[config.mk]
export PLATFORM = asap7
export DESIGN_NAME = div
export DESIGN_NICKNAME = d
export VERILOG_FILES = /design/src/rtl/div_pkg.sv /design/src/rtl/div_step.sv /design/src/rtl/div.sv
export SDC_FILE = /design/constraint.sdc
export NUM_CORES = 1
export LEC_CHECK = 0
export BUFFER_PORTS_ARGS = -buffer_cell BUFx2_ASAP7_75t_R
export CAP_MARGIN = 10
export CORE_ASPECT_RATIO = 0.75
export CORE_UTILIZATION = 45
export CORNER = WC
export CTS_CLUSTER_DIAMETER = 20
export DETAILED_ROUTE_END_ITERATION = 8
export SYNTH_ARGS = -nofsm -noshare
export SYNTH_HDL_FRONTEND = slang
export SYNTH_HIERARCHICAL = 1
export SYNTH_MINIMUM_KEEP_SIZE = 0
export SYNTH_SLANG_ARGS = --single-unit
[constraint.sdc]
# times in ps, capacitances in fF
create_clock -name clk -period 2660 [get_ports clk]
set_clock_uncertainty 5 [all_clocks]
set_input_delay 266 -clock clk [delete_from_list [all_inputs] [get_ports clk]]
set_output_delay 266 -clock clk [all_outputs]
set_load 0.5 [all_outputs]
[src/rtl/div_pkg.sv]
// ============================================================================
//  Module : div_pkg
//  Shared widths, FSM state encodings and handshake constants for the divider.
//  Revision: 1.0 - initial release
// ============================================================================
`default_nettype none

package div_pkg;

  localparam int RegBus       = 32;
  localparam int DoubleRegBus = 64;

  typedef enum logic [1:0] {
    DivFree   = 2'b00,
    DivByZero = 2'b01,
    DivOn     = 2'b10,
    DivEnd    = 2'b11
  } div_state_e;

  localparam logic DivResultReady    = 1'b1;
  localparam logic DivResultNotReady = 1'b0;
  localparam logic DivStart          = 1'b1;
  localparam logic DivStop           = 1'b0;

  function automatic logic [RegBus-1:0] negate(input logic [RegBus-1:0] v);
    return ~v + {{(RegBus-1){1'b0}}, 1'b1};
  endfunction

endpackage

`default_nettype wire

[src/rtl/div_step.sv]
// ============================================================================
//  Module : div_step
//  One radix-2 restoring iteration on the 65-bit {rem, quo} working register.
//  Revision: 1.0 - initial release
// ============================================================================
`default_nettype none

module div_step
  import div_pkg::*;
(
  input  logic [64:0]       work_i,
  input  logic [RegBus-1:0] divisor_i,
  output logic [64:0]       work_o
);

  logic [33:0] w_rem;
  logic [33:0] w_diff;

  // Shifted remainder carries one guard bit so the borrow is unambiguous.
  assign w_rem  = {work_i[64:32], work_i[31]};
  assign w_diff = w_rem - {2'b00, divisor_i};

  assign work_o = w_diff[33] ? {work_i[63:0], 1'b0}
                             : {w_diff[32:0], work_i[30:0], 1'b1};

endmodule

`default_nettype wire

[src/rtl/div.sv]
// ============================================================================
//  Module : div
//  Multi-cycle 32-bit signed/unsigned divider, result {remainder, quotient}.
//  Optional macro DIV_ZERO_EXC_EN adds the div_zero_o exception flag.
//  Revision: 1.0 - initial release
// ============================================================================
`default_nettype none

module div
  import div_pkg::*;
(
  input  logic                    clk,
  input  logic                    rst,
  input  logic                    signed_div_i,
  input  logic [RegBus-1:0]       opdata1_i,
  input  logic [RegBus-1:0]       opdata2_i,
  input  logic                    start_i,
  input  logic                    annul_i,
  output logic [DoubleRegBus-1:0] result_o,
  output logic                    ready_o
`ifdef DIV_ZERO_EXC_EN
  ,
  output logic                    div_zero_o
`endif
);

  div_state_e              r_state, w_state;
  logic [5:0]              r_cnt, w_cnt;
  logic [64:0]             r_work, w_work;
  logic [RegBus-1:0]       r_divisor, w_divisor;
  logic                    r_sign1, w_sign1;
  logic                    r_sign2, w_sign2;
  logic [DoubleRegBus-1:0] r_result, w_result;
  logic                    r_ready, w_ready;
  logic                    r_div_zero, w_div_zero;
  logic [64:0]             w_step;
  logic [RegBus-1:0]       w_quo_fix, w_rem_fix;
  logic                    w_neg1, w_neg2;

  div_step u_step (
    .work_i    (r_work),
    .divisor_i (r_divisor),
    .work_o    (w_step)
  );

  assign w_neg1 = signed_div_i & opdata1_i[RegBus-1];
  assign w_neg2 = signed_div_i & opdata2_i[RegBus-1];

  // Sign fix-up on the final iteration's output; min/-1 wraps naturally.
  assign w_quo_fix = (r_sign1 ^ r_sign2) ? negate(w_step[31:0])  : w_step[31:0];
  assign w_rem_fix = r_sign1             ? negate(w_step[63:32]) : w_step[63:32];

  always_comb begin
    w_state    = r_state;
    w_cnt      = r_cnt;
    w_work     = r_work;
    w_divisor  = r_divisor;
    w_sign1    = r_sign1;
    w_sign2    = r_sign2;
    w_result   = r_result;
    w_ready    = r_ready;
    w_div_zero = r_div_zero;
    if (annul_i) begin
      w_state    = DivFree;
      w_cnt      = 6'd0;
      w_result   = '0;
      w_ready    = DivResultNotReady;
      w_div_zero = 1'b0;
    end else begin
      unique case (r_state)
        DivFree: begin
          w_result = '0;
          w_ready  = DivResultNotReady;
          if (start_i == DivStart) begin
            if (opdata2_i == '0) begin
              w_state    = DivByZero;
              w_div_zero = 1'b1;
            end else begin
              w_state   = DivOn;
              w_cnt     = 6'd0;
              w_sign1   = w_neg1;
              w_sign2   = w_neg2;
              w_work    = {33'd0, (w_neg1 ? negate(opdata1_i) : opdata1_i)};
              w_divisor = w_neg2 ? negate(opdata2_i) : opdata2_i;
            end
          end
        end
        DivByZero: begin
          w_state  = DivEnd;
          w_result = '0;
          w_ready  = DivResultReady;
        end
        DivOn: begin
          w_work = w_step;
          w_cnt  = r_cnt + 6'd1;
          if (r_cnt == 6'd31) begin
            w_state  = DivEnd;
            w_result = {w_rem_fix, w_quo_fix};
            w_ready  = DivResultReady;
          end
        end
        DivEnd: begin
          if (start_i == DivStop) begin
            w_state    = DivFree;
            w_result   = '0;
            w_ready    = DivResultNotReady;
            w_div_zero = 1'b0;
          end
        end
        default: w_state = DivFree;
      endcase
    end
  end

  always_ff @(posedge clk or negedge rst) begin
    if (!rst) begin
      r_state    <= DivFree;
      r_cnt      <= 6'd0;
      r_work     <= '0;
      r_divisor  <= '0;
      r_sign1    <= 1'b0;
      r_sign2    <= 1'b0;
      r_result   <= '0;
      r_ready    <= DivResultNotReady;
      r_div_zero <= 1'b0;
    end else begin
      r_state    <= w_state;
      r_cnt      <= w_cnt;
      r_work     <= w_work;
      r_divisor  <= w_divisor;
      r_sign1    <= w_sign1;
      r_sign2    <= w_sign2;
      r_result   <= w_result;
      r_ready    <= w_ready;
      r_div_zero <= w_div_zero;
    end
  end

  assign result_o = r_result;
  assign ready_o  = r_ready;

`ifdef DIV_ZERO_EXC_EN
  assign div_zero_o = r_div_zero;
`else
  logic w_unused;
  assign w_unused = r_div_zero;
`endif

endmodule

`default_nettype wire

[asap7_excerpts/config.mk]
# Some lines of asap7/config.mk
# The design's config.mk overrides what is set with ?=.
export DONT_USE_CELLS          = *x1p*_ASAP7* *xp*_ASAP7*
export DONT_USE_CELLS          += SDF* ICG*
export MIN_ROUTING_LAYER       ?= M2
export MIN_CLK_ROUTING_LAYER   ?= M4
export MAX_ROUTING_LAYER       ?= M7
[asap7_excerpts/tech.lef]
# Some lines of asap7/lef/asap7_tech_1x_201209.lef
LAYER M1
  TYPE ROUTING ;
  DIRECTION VERTICAL ;
  PITCH 0.036 ;
  WIDTH 0.018 ;
END M1
LAYER M2
  TYPE ROUTING ;
  DIRECTION HORIZONTAL ;
  WIDTH 0.018 ;
  PITCH 0.045 0.036 ;
END M2
LAYER M3
  TYPE ROUTING ;
  DIRECTION VERTICAL ;
  PITCH 0.036 ;
  WIDTH 0.018 ;
END M3
LAYER M4
  TYPE ROUTING ;
  DIRECTION HORIZONTAL ;
  PITCH 0.048 ;
  WIDTH 0.024 ;
END M4
LAYER M5
  TYPE ROUTING ;
  DIRECTION VERTICAL ;
  PITCH 0.048 ;
  WIDTH 0.024 ;
END M5
LAYER M6
  TYPE ROUTING ;
  DIRECTION HORIZONTAL ;
  PITCH 0.064 ;
  WIDTH 0.032 ;
END M6
LAYER M7
  TYPE ROUTING ;
  DIRECTION VERTICAL ;
  PITCH 0.064 ;
  WIDTH 0.032 ;
  TYPE ROUTING ;
  DIRECTION VERTICAL ;
END M7
# Some lines of asap7/lef/asap7sc7p5t_28_R_1x_220121a.lef
SITE asap7sc7p5t
  CLASS CORE ;
  SIZE 0.054 BY 0.270 ;
END asap7sc7p5t
[asap7_excerpts/setRC.tcl]
# Some lines of asap7/setRC.tcl
# Resistance in kohm and capacitance in fF, per um of wire. Final timing uses extracted values instead.
set_layer_rc -layer M2 -resistance 4.62311E-02 -capacitance 1.84542E-01
set_layer_rc -layer M3 -resistance 3.63251E-02 -capacitance 1.53955E-01
set_layer_rc -layer M4 -resistance 2.03083E-02 -capacitance 1.89434E-01
set_layer_rc -layer M5 -resistance 1.93005E-02 -capacitance 1.71593E-01
set_layer_rc -layer M6 -resistance 1.18619E-02 -capacitance 1.76146E-01
set_layer_rc -layer M7 -resistance 1.25311E-02 -capacitance 1.47030E-01
set_wire_rc -signal -resistance 3.23151E-02 -capacitance 1.73323E-01
set_wire_rc -clock -resistance 5.13971E-02 -capacitance 1.44549E-01
[asap7_excerpts/cells.lib]
/* Excerpt of the cell library that the flow read, with its values unchanged. It holds, for a
   selection of cell families, the type with the most instances after synthesis (run 1). It also
   covers part of the worst setup path after layout (run 1). Some of that path's arcs have their
   delay table, with only the index points near the path's slews and loads. Further tables are
   examples, with their first few index points only. Units and nominal conditions, the same in each
   file, are given once. Other cells, attributes and tables are omitted. */
/* asap7/lib/NLDM/asap7sc7p5t_INVBUF_RVT_SS_nldm_220122.lib.gz */
library (asap7sc7p5t_INVBUF_RVT_SS_nldm_211120) {
  delay_model : table_lookup;
  capacitive_load_unit (1,ff);
  leakage_power_unit : "1pW";
  time_unit : "1ps";
  voltage_unit : "1V";
  nom_temperature : 100;
  nom_voltage : 0.63;
  operating_conditions (PVT_0P63V_100C) {
    process : 1;
    temperature : 100;
    voltage : 0.63;
  }
  cell (BUFx2_ASAP7_75t_R) {
    area : 0.0729;
    leakage_power () {
      value : 1885.9;
    }
    pin (Y) {
      direction : output;
      function : "A";
    }
    pin (A) {
      direction : input;
      capacitance : 0.5065;
    }
  }
  cell (INVx1_ASAP7_75t_R) {
    area : 0.04374;
    leakage_power () {
      value : 707.158;
    }
    pin (Y) {
      direction : output;
      function : "!A";
    }
    pin (A) {
      direction : input;
      capacitance : 0.578766;
    }
  }
}
/* asap7/lib/NLDM/asap7sc7p5t_OA_RVT_SS_nldm_211120.lib.gz */
library (asap7sc7p5t_OA_RVT_SS_nldm_211120) {
  lu_table_template (delay_template_7x7_x1) {
    variable_1 : input_net_transition;
    variable_2 : total_output_net_capacitance;
  }
  cell (OA21x2_ASAP7_75t_R) {
    area : 0.10206;
    pin (Y) {
      direction : output;
      function : "(A1 * B) + (A2 * B)";
      timing () {
        related_pin : "A1";
        timing_sense : positive_unate;
        timing_type : combinational;
        cell_fall (delay_template_7x7_x1) {
          index_1 ("20, 40, 80");
          index_2 ("1.44, 2.88");
          values ( \
            "39.8877, 45.1951", \
            "44.634, 49.9064", \
            "52.34, 57.9114" \
          );
        }
      }
    }
    pin (A1) {
      direction : input;
      capacitance : 0.513005;
    }
    pin (A2) {
      direction : input;
      capacitance : 0.542924;
    }
    pin (B) {
      direction : input;
      capacitance : 0.531608;
    }
  }
}
/* asap7/lib/NLDM/asap7sc7p5t_SEQ_RVT_SS_nldm_220123.lib */
library (asap7sc7p5t_SEQ_RVT_SS_nldm_220123) {
  power_lut_template (passive_power_template_7x1) {
    variable_1 : input_transition_time;
  }
  cell (DFFASRHQNx1_ASAP7_75t_R) {
    area : 0.37908;
    leakage_power () {
      value : 4004.39;
    }
    pin (QN) {
      direction : output;
      function : "IQN";
    }
    pin (CLK) {
      direction : input;
      capacitance : 0.433982;
      internal_power () {
        when : "(!D * !RESETN * !SETN * !QN)";
        rise_power (passive_power_template_7x1) {
          index_1 ("5, 10");
          values ( \
            "0.212268, 0.210696" \
          );
        }
      }
    }
    pin (D) {
      direction : input;
      capacitance : 0.527811;
    }
    pin (RESETN) {
      direction : input;
      capacitance : 0.704025;
    }
    pin (SETN) {
      direction : input;
      capacitance : 1.02641;
    }
    ff (IQN,IQNN) {
      clear : "!SETN";
      clocked_on : "CLK";
      next_state : "!D";
      preset : "!RESETN";
    }
  }
}
/* asap7/lib/NLDM/asap7sc7p5t_SIMPLE_RVT_SS_nldm_211120.lib.gz */
library (asap7sc7p5t_SIMPLE_RVT_SS_nldm_211120) {
  lu_table_template (delay_template_7x7_x1) {
    variable_1 : input_net_transition;
    variable_2 : total_output_net_capacitance;
  }
  power_lut_template (power_template_7x7_x1) {
    variable_1 : input_transition_time;
    variable_2 : total_output_net_capacitance;
  }
  cell (AND2x2_ASAP7_75t_R) {
    area : 0.08748;
    pin (Y) {
      direction : output;
      function : "(A * B)";
      timing () {
        related_pin : "A";
        timing_sense : positive_unate;
        timing_type : combinational;
        cell_fall (delay_template_7x7_x1) {
          index_1 ("10, 20, 40");
          index_2 ("1.44, 2.88");
          values ( \
            "31.3607, 36.1011", \
            "34.9035, 39.6551", \
            "42.3114, 47.0452" \
          );
        }
      }
    }
    pin (A) {
      direction : input;
      capacitance : 0.447496;
    }
    pin (B) {
      direction : input;
      capacitance : 0.490388;
    }
  }
  cell (NOR3x1_ASAP7_75t_R) {
    area : 0.16038;
    pin (Y) {
      direction : output;
      function : "(!A * !B * !C)";
      timing () {
        related_pin : "B";
        timing_sense : negative_unate;
        timing_type : combinational;
        cell_rise (delay_template_7x7_x1) {
          index_1 ("20, 40, 80");
          index_2 ("2.88, 5.76");
          values ( \
            "34.836, 53.3322", \
            "39.6699, 58.1185", \
            "47.1628, 67.5522" \
          );
        }
      }
    }
    pin (A) {
      direction : input;
      capacitance : 1.23665;
    }
    pin (B) {
      direction : input;
      capacitance : 1.19875;
    }
    pin (C) {
      direction : input;
      capacitance : 1.15363;
    }
  }
  cell (OR5x1_ASAP7_75t_R) {
    area : 0.11664;
    pin (Y) {
      direction : output;
      function : "(A) + (B) + (C) + (D) + (E)";
      timing () {
        related_pin : "D";
        timing_sense : positive_unate;
        timing_type : combinational;
        cell_fall (delay_template_7x7_x1) {
          index_1 ("40, 80, 160, 320");
          index_2 ("1.44, 2.88, 5.76, 11.52");
          values ( \
            "82.9926, 94.1743, 112.245, 143.154", \
            "88.6694, 99.8168, 117.873, 148.839", \
            "96.4455, 108.16, 126.682, 158.154", \
            "106.962, 119.133, 138.457, 170.528" \
          );
        }
      }
    }
    pin (A) {
      direction : input;
      capacitance : 0.483058;
    }
    pin (B) {
      direction : input;
      capacitance : 0.434739;
    }
    pin (C) {
      direction : input;
      capacitance : 0.433194;
    }
    pin (D) {
      direction : input;
      capacitance : 0.434474;
    }
    pin (E) {
      direction : input;
      capacitance : 0.47167;
    }
  }
  cell (XNOR2x2_ASAP7_75t_R) {
    area : 0.16038;
    leakage_power () {
      value : 3279.96;
    }
    pin (Y) {
      direction : output;
      function : "(A * B) + (!A * !B)";
      internal_power () {
        related_pin : "B";
        when : "!A";
        rise_power (power_template_7x7_x1) {
          index_1 ("5, 10");
          index_2 ("1.44, 2.88");
          values ( \
            "0.379542, 0.384957", \
            "0.376069, 0.38137" \
          );
        }
      }
    }
    pin (A) {
      direction : input;
      capacitance : 0.902191;
    }
    pin (B) {
      direction : input;
      capacitance : 0.858791;
    }
  }
}
# The excerpt's cells in the synthesized netlist (run 1)
# lib_cell n total_area_um2
set synth_cell_usage {}
lappend synth_cell_usage {INVx1 230 10.060}
lappend synth_cell_usage {DFFASRHQNx1 172 65.202}
lappend synth_cell_usage {BUFx2 145 10.570}
lappend synth_cell_usage {XNOR2x2 116 18.604}
lappend synth_cell_usage {OA21x2 88 8.981}
lappend synth_cell_usage {AND2x2 63 5.511}
lappend synth_cell_usage {OR5x1 22 2.566}
lappend synth_cell_usage {NOR3x1 4 0.642}
lappend synth_cell_usage {{other types (38)} 854 96.126}
lappend synth_cell_usage {{all cells} 1694 218.263}

# Worst setup path after layout (run 1), arc by arc
# With extracted wires. A load is pins plus wire; the timer also models wire resistance, so a delay can differ from the table's value at that load.
dict set report layout_path_start {
  path_type {reg-to-reg}
  launch_clock_arrival_ps 120.6
}
# lib_cell arc edge_in_out input_wire_delay_ps input_transition_ps fanout load_cap_fF arc_delay_ps
set layout_path_arcs {}
lappend layout_path_arcs {DFFASRHQNx1 CLK->QN rise->fall 0.0 19.8 1 0.59 84.1}
lappend layout_path_arcs {INVx1 A->Y fall->rise 0.0 32.6 8 5.74 52.0}
lappend layout_path_arcs {XNOR2x2 B->Y rise->fall 0.6 90.0 3 1.65 71.3}
lappend layout_path_arcs {AND2x2 A->Y fall->fall 0.1 20.5 2 1.06 33.8}
lappend layout_path_arcs {AND3x1 A->Y fall->fall 0.1 13.4 3 2.87 34.3}
lappend layout_path_arcs {OR4x1 D->Y fall->fall 0.3 34.7 1 0.72 62.0}
lappend layout_path_arcs {OA21x2 A2->Y fall->fall 0.1 21.9 4 3.42 47.6}
lappend layout_path_arcs {OA211x2 A2->Y fall->fall 0.3 28.1 2 1.91 56.7}
lappend layout_path_arcs {NOR3x1 B->Y fall->rise 0.1 26.7 6 3.78 42.0}
lappend layout_path_arcs {BUFx2 A->Y rise->rise 0.5 69.5 28 23.03 109.2}
lappend layout_path_arcs {NOR2x2 B->Y rise->fall 7.4 183.9 8 6.36 70.2}
lappend layout_path_arcs {OR4x1 D->Y fall->fall 1.2 84.1 5 3.41 88.2}
lappend layout_path_arcs {OR5x1 D->Y fall->fall 0.3 51.5 14 8.90 130.3}
lappend layout_path_arcs {OR5x1 D->Y fall->fall 1.1 112.8 3 1.90 95.4}
lappend layout_path_arcs {OA21x2 A1->Y fall->fall 0.2 40.8 1 1.03 43.3}
lappend layout_path_arcs {XOR2x2 B->Y fall->rise 0.1 16.6 1 0.50 48.2}
lappend layout_path_arcs {AO22x1 B2->Y rise->rise 0.0 14.2 1 0.67 32.2}
dict set report layout_capture {
  arrival_time_ps 1233.9
  t_required_ps 2734.0
  setup_slack_ps 1500.1
}

==> reports/results.txt, run 1 <==
After filler insertion, the fill cell instance count of the layout stands at 2534. In this run the power density over the cells is 1029 nW/µm². The number of stages on the worst hold path was 1. The tools report the number of clock sinks as 172. The final antenna diode count was 0. Compared with the post-synthesis result, the final layout area differs by 7.996%. For the total global routing overflow, the log shows 0. The final antenna-violating net count came out at 0. The final period utilization was 43.61%.

After technology mapping, the gate count stands at 1694. For the pin with the worst max-slew slack, the measured transition is 253.0 ps. Peak supply drop: 0.5762 mV.

The flip-flop and latch count after synthesis is 172. TritonCTS built the clock tree. After clock tree synthesis, the flow added hold-fix buffers numbering 0.

Entering global routing, the biggest net connects 81 pins. For this run, design rule violations remaining after detail routing come to 0. Detailed routing inserted a total of 16252 vias. For the initial standard-cell utilization of the core, the log shows 45.50%. For the worst setup path, the data required time is 2734 ps. After synthesis, the cell types taking the most area are DFFASRHQNx1, XNOR2x2, BUFx2, INVx1, AO21x1.

Wires add up to 5158 µm. Hold path startpoint: result_o[44]. The core region area was 479.7 µm²; the post-layout net count was 1937. The die boundary height is 21.07 µm.

Number of global-route vias before repair: 13567. In the synthesized netlist the async set-or-reset flop fraction comes to 100.0%. The reported leakage power was 2549 nW. The flow ran to the end, and the final reports show no timing, DRC or antenna violations.

The area share of the leading cell type in the synthesized netlist is 29.87%. The floorplan step defined a die boundary enclosing 578.0 µm². The final count of negative-setup-slack endpoints is 0, and the die outline width is 27.43 µm. Global routing used 10.67% of the available tracks across all layers.

The path with the worst hold slack has its endpoint at result_o[44]. The clock transition at the registers of the reported paths is 21 ps, and the maximum buffer depth of the clock tree is 2. For this run, the number of Yosys warnings is 33. The critical path is of the reg2reg type. The final hold violation count is 0, and the per-cell routed wire length is 2.510 µm.

The critical path arrival came out at 1234 ps. The routed design could run at a clock period as short as 1160 ps. Highest fanout seen on the critical path: 28. Setup slack on the worst reg-to-reg path comes out at 1500 ps. Synthesis instantiated 46 different standard cells from the library. Setup repair after global routing left no endpoint under its margin. Startpoint of the lowest-slack register-to-register path: r_work[43]. The number of placed I/O pins came out at 134.

Counting tap cells, the placed design contains a total of 2024 instances. The worst setup path is launched from a register. In this run the tool buffered the top-level ports with 133 buffer cells. The max-cap violation count is 0.

The congestion estimate from routability-driven global placement came to 0.5865. The most common flop cell mapped by yosys was DFFASRHQNx1. At the later pin of the worst-skew pair, clock insertion delay measures 121 ps. For the final routed database, the setup TNS stands at 0 ps. After synthesis, the mean cell area works out to 0.1288 µm². The tree is rooted in a BUFx8.

The first global-routing pass estimated 7763 µm of wire. The number of clock buffers added by TritonCTS is 17. For this run, the detailed router's first-pass iteration total came to 6. The number of setup buffers added after CTS is 0. The sequential cells in the finished layout cover a total of 65.20 µm².

Largest area contributor in the synthesized netlist: DFFASRHQNx1. The number of gates resized after CTS was 0. The total count of max-transition violations in the final report is 0. Leaving out fill and tap cells, the most frequent cell in the layout is INVx1. The count of cells along the worst register-to-register path works out to 16. Worst slew margin relative to its limit: 20.94%. For the count of routing violations after the opening detailed-route iteration, the log shows 413.

In the final layout, the share of cells above drive strength 1 is 33.74%. Summed over all nets, the half-perimeter wirelength after detailed placement is 4029 µm. The multi-input combinational cell area is 130.4 µm². In the layout the commonest cells are INVx1, DFFASRHQNx1, TIEHIx1. Static timing analysis puts the maximum clock frequency at 862.1 MHz. After synthesis, flip-flops and latches occupy 29.87% of the total area. Dividing the detail-routed via count by the number of cells gives 7.909. Once layout is complete, the cells apart from fillers number 2055. The clock tree synthesis step divided the H-tree into 4 levels. The worst register-to-register path ends at result_o[30]. The initialized floorplan defines 70 standard-cell rows. STA classifies the critical path endpoint as a register.

The tightest min-delay check is of the reg2reg type. The run gives 218.3 µm² as the netlist area before placement.
-- metal layers --
layer	global-route usage, %	vias up	routed length (µm)
M6	0	0	0
M2	30.17	9090	2355
M5	2.120	0	93
M7	0	-	0
M4	3.221	94	613
M1	-	5950	-
M3	17.23	1118	2095
-- worst max-delay path: stages (launching register included) --
cell	delay [ps]
DFFASRHQNx1	84
INVx1	52
XNOR2x2	71
AND2x2	34
AND3x1	34
OR4x1	62
OA21x2	48
OA211x2	57
NOR3x1	42
BUFx2	109
NOR2x2	70
OR4x1	88
OR5x1	130
OR5x1	95
OA21x2	43
XOR2x2	48
AO22x1	32
-- sequential cells by signal, indices dropped and copies added, names as in the netlist --
name,count
r_sign2,1
r_sign1,1
r_divisor,32
r_work,65
result_o,64
r_cnt,6
r_state,2
ready_o,1
-- cell usage after synthesis, drive strengths merged (40+ instances only) --
| library cell | count |
|---|---|
| INV | 230 |
| DFFASRHQN | 172 |
| BUF | 163 |
| XNOR2 | 148 |
| AO21 | 111 |
| OR3 | 93 |
| OA21 | 88 |
| AND3 | 81 |
| OR4 | 64 |
| AND2 | 63 |
| AOI21 | 56 |
| NAND2 | 50 |
| OA211 | 46 |
| XOR2 | 44 |
| OR2 | 40 |
-- power breakdown --
group | internal (mW) | switching, mW | leakage [nW]
registers | 0.0559 | 0.00545 | 362
logic | 0.0555 | 0.0609 | 2050
clock network | 0.0370 | 0.0251 | 136
total | 0.148 | 0.0915 | 2550
-- worst max path at each step --
stage,start,endpoint,cells past startpoint
2_1_floorplan,r_work[43],result_o[56],18
3_3_place_gp,r_work[35],result_o[28],16
3_5_place_dp,r_work[35],result_o[28],16
4_1_cts,r_work[43],result_o[28],16
5_1_grt,r_work[43],result_o[28],16
6_report,r_work[43],result_o[30],16
-- final cells by class --
type	count	share of cell area (%)
Clock inverter	10	0.3526
Clock buffer	21	2.419
Timing Repair Buffer	146	4.590
Multi-Input combinational cell	1128	55.34
Tap cell	176	2.177
Tie cell	172	3.192
Sequential cell	172	27.66
Inverter	230	4.268
-- kinds of logic after synthesis --
group | synth area share [%]
buffers and inverters | 10.35
xor gates and xnor gates | 14.32
adders and majority gates | 1.236
and+or+nand+nor | 19.45
AOI/OAI and AO/OA | 24.75
DFF | 29.87
other | 0.02004
-- through the flow --
stage | area (µm²) | power, mW | setup slack (ps) | utilization [%] | hold slack [ps]
after floorplan | 225.7 | 0.1677 | 1665 | - | 74.06
after global placement | 229.2 | 0.1794 | 1529 | 47.78 | 77.76
after detailed placement | 229.2 | 0.1803 | 1514 | 47.78 | 78.45
after CTS | 235.7 | 0.2426 | 1508 | 49.14 | 78.34
after global routing | 235.7 | 0.2510 | 1463 | 49.14 | 80.59
final | 235.7 | 0.2424 | 1500 | 49.14 | 77.82
No activity file was read; power rests on OpenSTA's default activity.
==> run 2, diff against run 1 <==
==> constraint.sdc (replaced) <==
# times in ps, capacitances in fF
create_clock -name clk -period 1140 [get_ports clk]
set_clock_uncertainty 5 [all_clocks]
set_input_delay 114 -clock clk [delete_from_list [all_inputs] [get_ports clk]]
set_output_delay 114 -clock clk [all_outputs]
set_load 0.5 [all_outputs]
==> run 2 against run 1 <==
Critical path depth grew 1. Worst hold slack got worse by 69 ps. Die area is the same. Flip-flop and latch count did not move. Final cell count increased by 1.2%. Utilization up 0.54 points. Global-route usage is 0.41 points higher. Combinational power up 130%. Register-to-register slack got worse by 1400 ps. Non-clock buffer count grew 24. Largest power group unchanged.
==> reports/results.txt, run 2 (synthesized netlist as in run 1, its figures left out) <==
The flip-flop and latch area was 65.20 µm² (unchanged). The clock transition at the registers of the reported paths came out at 20 ps (about the same). For the number of placed I/O pins, the log shows 134 (unchanged). The library cell used most frequently in the layout, excluding fill and tap cells, is INVx1. The number of buffers added by the clock tree synthesis step is 17 (unchanged), and the number of buffer cells added on primary ports is 133 (unchanged). The number of setup buffers added after CTS is 0 (unchanged), and the proportion of layout cells with a drive suffix above 1 is 34.61% (+0.87 points). The die outline width came out at 27.43 µm (unchanged).

For the worst slew margin relative to its limit, the log shows 18.63% (-2.3 points). The peak supply drop was 1.244 mV (+120%). The highest fanout seen on the critical path works out to 22 (-21%). The worst setup path is launched from a register. The setup TNS after final layout is 0 ps (unchanged), and the number of cells in the design after placement is 2048 (+1.2%). The run gives 2 (unchanged) as the maximum buffer depth of the clock tree. The path class of the tightest hold or removal check is in2async. The final antenna diode count was 0 (unchanged); the number of flip-flops under the largest register name was 65 (unchanged). The maximum number of pins on one net before global-route repair came out at 72 (-11%).

The initial standard-cell utilization of the core came out at 45.50% (unchanged). The first-pass GRT wire length was 8015 µm (+3.2%); the per-cell routed wire length was 2.581 µm (+2.8%). The logs give 238.3 µm² (+1.1%) for the total non-filler cell area in the finished layout and 172 (unchanged) for the number of clock sinks.

The final period utilization was 94.52% (+51 points); the placed cell area was 231.0 µm² (+0.80%). The total global routing overflow was 0 (unchanged). In this run the worst setup path begins at r_divisor[11]. Aggregate global-route resource usage: 11.08% (+0.41 points).

The buffer cell driving the clock tree root was BUFx8. For the reported leakage power, the log shows 2617 nW (+2.7%). The worst setup path is captured at a register. Total count of max-transition violations in the final report: 0 (unchanged).

The run gives 928.0 MHz (+7.6%) as the achievable frequency. The tools report the critical path arrival as 1151 ps (-83 ps). The logs give 2478 µm (+5.2%) for the sum of routed wire segments on M2 and 578.0 µm² (unchanged) for the area enclosed by the die boundary. The logs give 0.5769 mW (+140%) for the post-route total power and 734 µm (+20%) for the routed wire length on M4. TritonCTS built the clock tree.

The post-detailed-route DRC marker count came out at 0 (unchanged). In the layout the commonest cells are INVx1, DFFASRHQNx1, TIEHIx1. Compared with the post-synthesis result, the final layout area differs by 9.192%.

In this run the critical register-to-register path is launched from r_divisor[11]. The time the final worst path needs with I/O delays and setup was 1078 ps (-82.35 ps). The wire length after detailed routing is 5368 µm (+4.1%).

The power per unit of standard cell area is 2421 nW/µm² (+140%), and the count of standard-cell rows is 70 (unchanged). The logs give 0 (unchanged) for the number of gates resized after cts and 0 (unchanged) for the final count of negative-setup-slack endpoints. The run gives 479.7 µm² (unchanged) as the core region area. The logs give 2080 (+1.2%) for the final instance count without filler cells and 1213 ps (-1521 ps) for the endpoint required time on the critical path. For the post-layout net count, the log shows 1961 (+1.2%). The ratio of routed vias to standard cells works out to 8.030 (+1.5%). The max-cap violation count was 0 (unchanged). The run finished with clean final reports. Setup repair after global routing left no endpoint under its margin. More flip-flops sit in one register than any other, and that register is r_work. The count of routing violations after the opening detailed-route iteration came out at 586 (+42%).

The level count of the clock H-tree is 4 (unchanged), and the clock network latency to the later pin of the worst-skew pair is 121 ps (about the same). The hold-fix buffer count after cts is 0 (unchanged). The logs give 0 (unchanged) for the final antenna-violating net count and 4 (-2) for the number of iterations in the first detailed-routing pass. The multi-input combinational cell area is 130.4 µm² (unchanged), and the transition at the pin with the smallest max-transition slack is 260.4 ps (+7.386 ps). The final hold violation count came out at 0 (unchanged). The die boundary height was 21.07 µm (unchanged). Layout filler cell count: 2578 (+1.7%). The via total after detailed routing is 16702 (+2.8%). The length of routed M3 wiring was 2055 µm (-1.9%). Path type of the worst setup path: reg2reg.

The number of global-route vias before repair was 13728 (+1.2%); the post-DP HPWL was 4240 µm (+5.2%). The utilization of the core after routing was 49.68% (+0.54 points). The final RePlAce weighted congestion was 0.6444 (+9.9%).
==> run 2: changes by cell type in the layout (fill, tap and decap cells not counted), sizes merged <==
cell	change
INV	-1
CKINVDC	+1
BUF	+25
==> run 2: area by class of cell <==
class,instances,share of cell area [%]
multi-input combinational,1128,54.73
sequential,172,27.36
timing repair buffer,170,5.310
inverter,230,4.221
tie,172,3.157
clock buffer,22,2.576
tap,176,2.153
clock inverter,10,0.4894
==> run 2: worst max-delay path: stages (launching register included) <==
cell         delay [ps]
DFFASRHQNx1         101
INVx1                40
XNOR2x2              66
AND2x2               33
AND3x1               34
OR4x1                62
OA21x2               50
OA211x2              58
OA21x2               81
BUFx2                66
OR3x1                55
XNOR2x1              60
OR5x1                85
OR3x1                56
OR4x1                57
OA21x2               39
XOR2x2               48
AO22x1               31
==> run 2: worst paths after layout <==
path                                  to  slack, ps  cells past startpoint
setup / recovery            result_o[63]         62                     17
hold / removal                 r_work[8]          9                      1
setup reg to reg            result_o[63]         62                     17
hold reg to reg             result_o[62]         77                      1
max in group asynchronous       r_cnt[3]        918                      2
min in group clk           r_divisor[30]         35                      3
==> run 2: power by group <==
part / internal [mW] / switching [mW] / total [mW]
Combinational: 0.130 / 0.145 / 0.278
Clock: 0.0936 / 0.0623 / 0.156
Sequential: 0.130 / 0.0127 / 0.143
==> run 2: metrics by stage <==
step,setup slack (ps),hold slack (ps)
after global routing,34.22,11.23
after global placement,89.66,78.01
after floorplan,144.6,74.06
final,62.45,8.720
after detailed placement,82.89,78.62
after CTS,62.34,7.956
==> run 2: routing by layer <==
layer / up-vias / share of wire (%) / track usage [%]
M2: 9356 / 46 / 32.45
M4: 84 / 14 / 3.789
M5: 0 / 1.8 / 1.999
M1: 6003 / - / -
M3: 1259 / 38 / 16.71
M7: - / 0 / 0
M6: 0 / 0 / 0
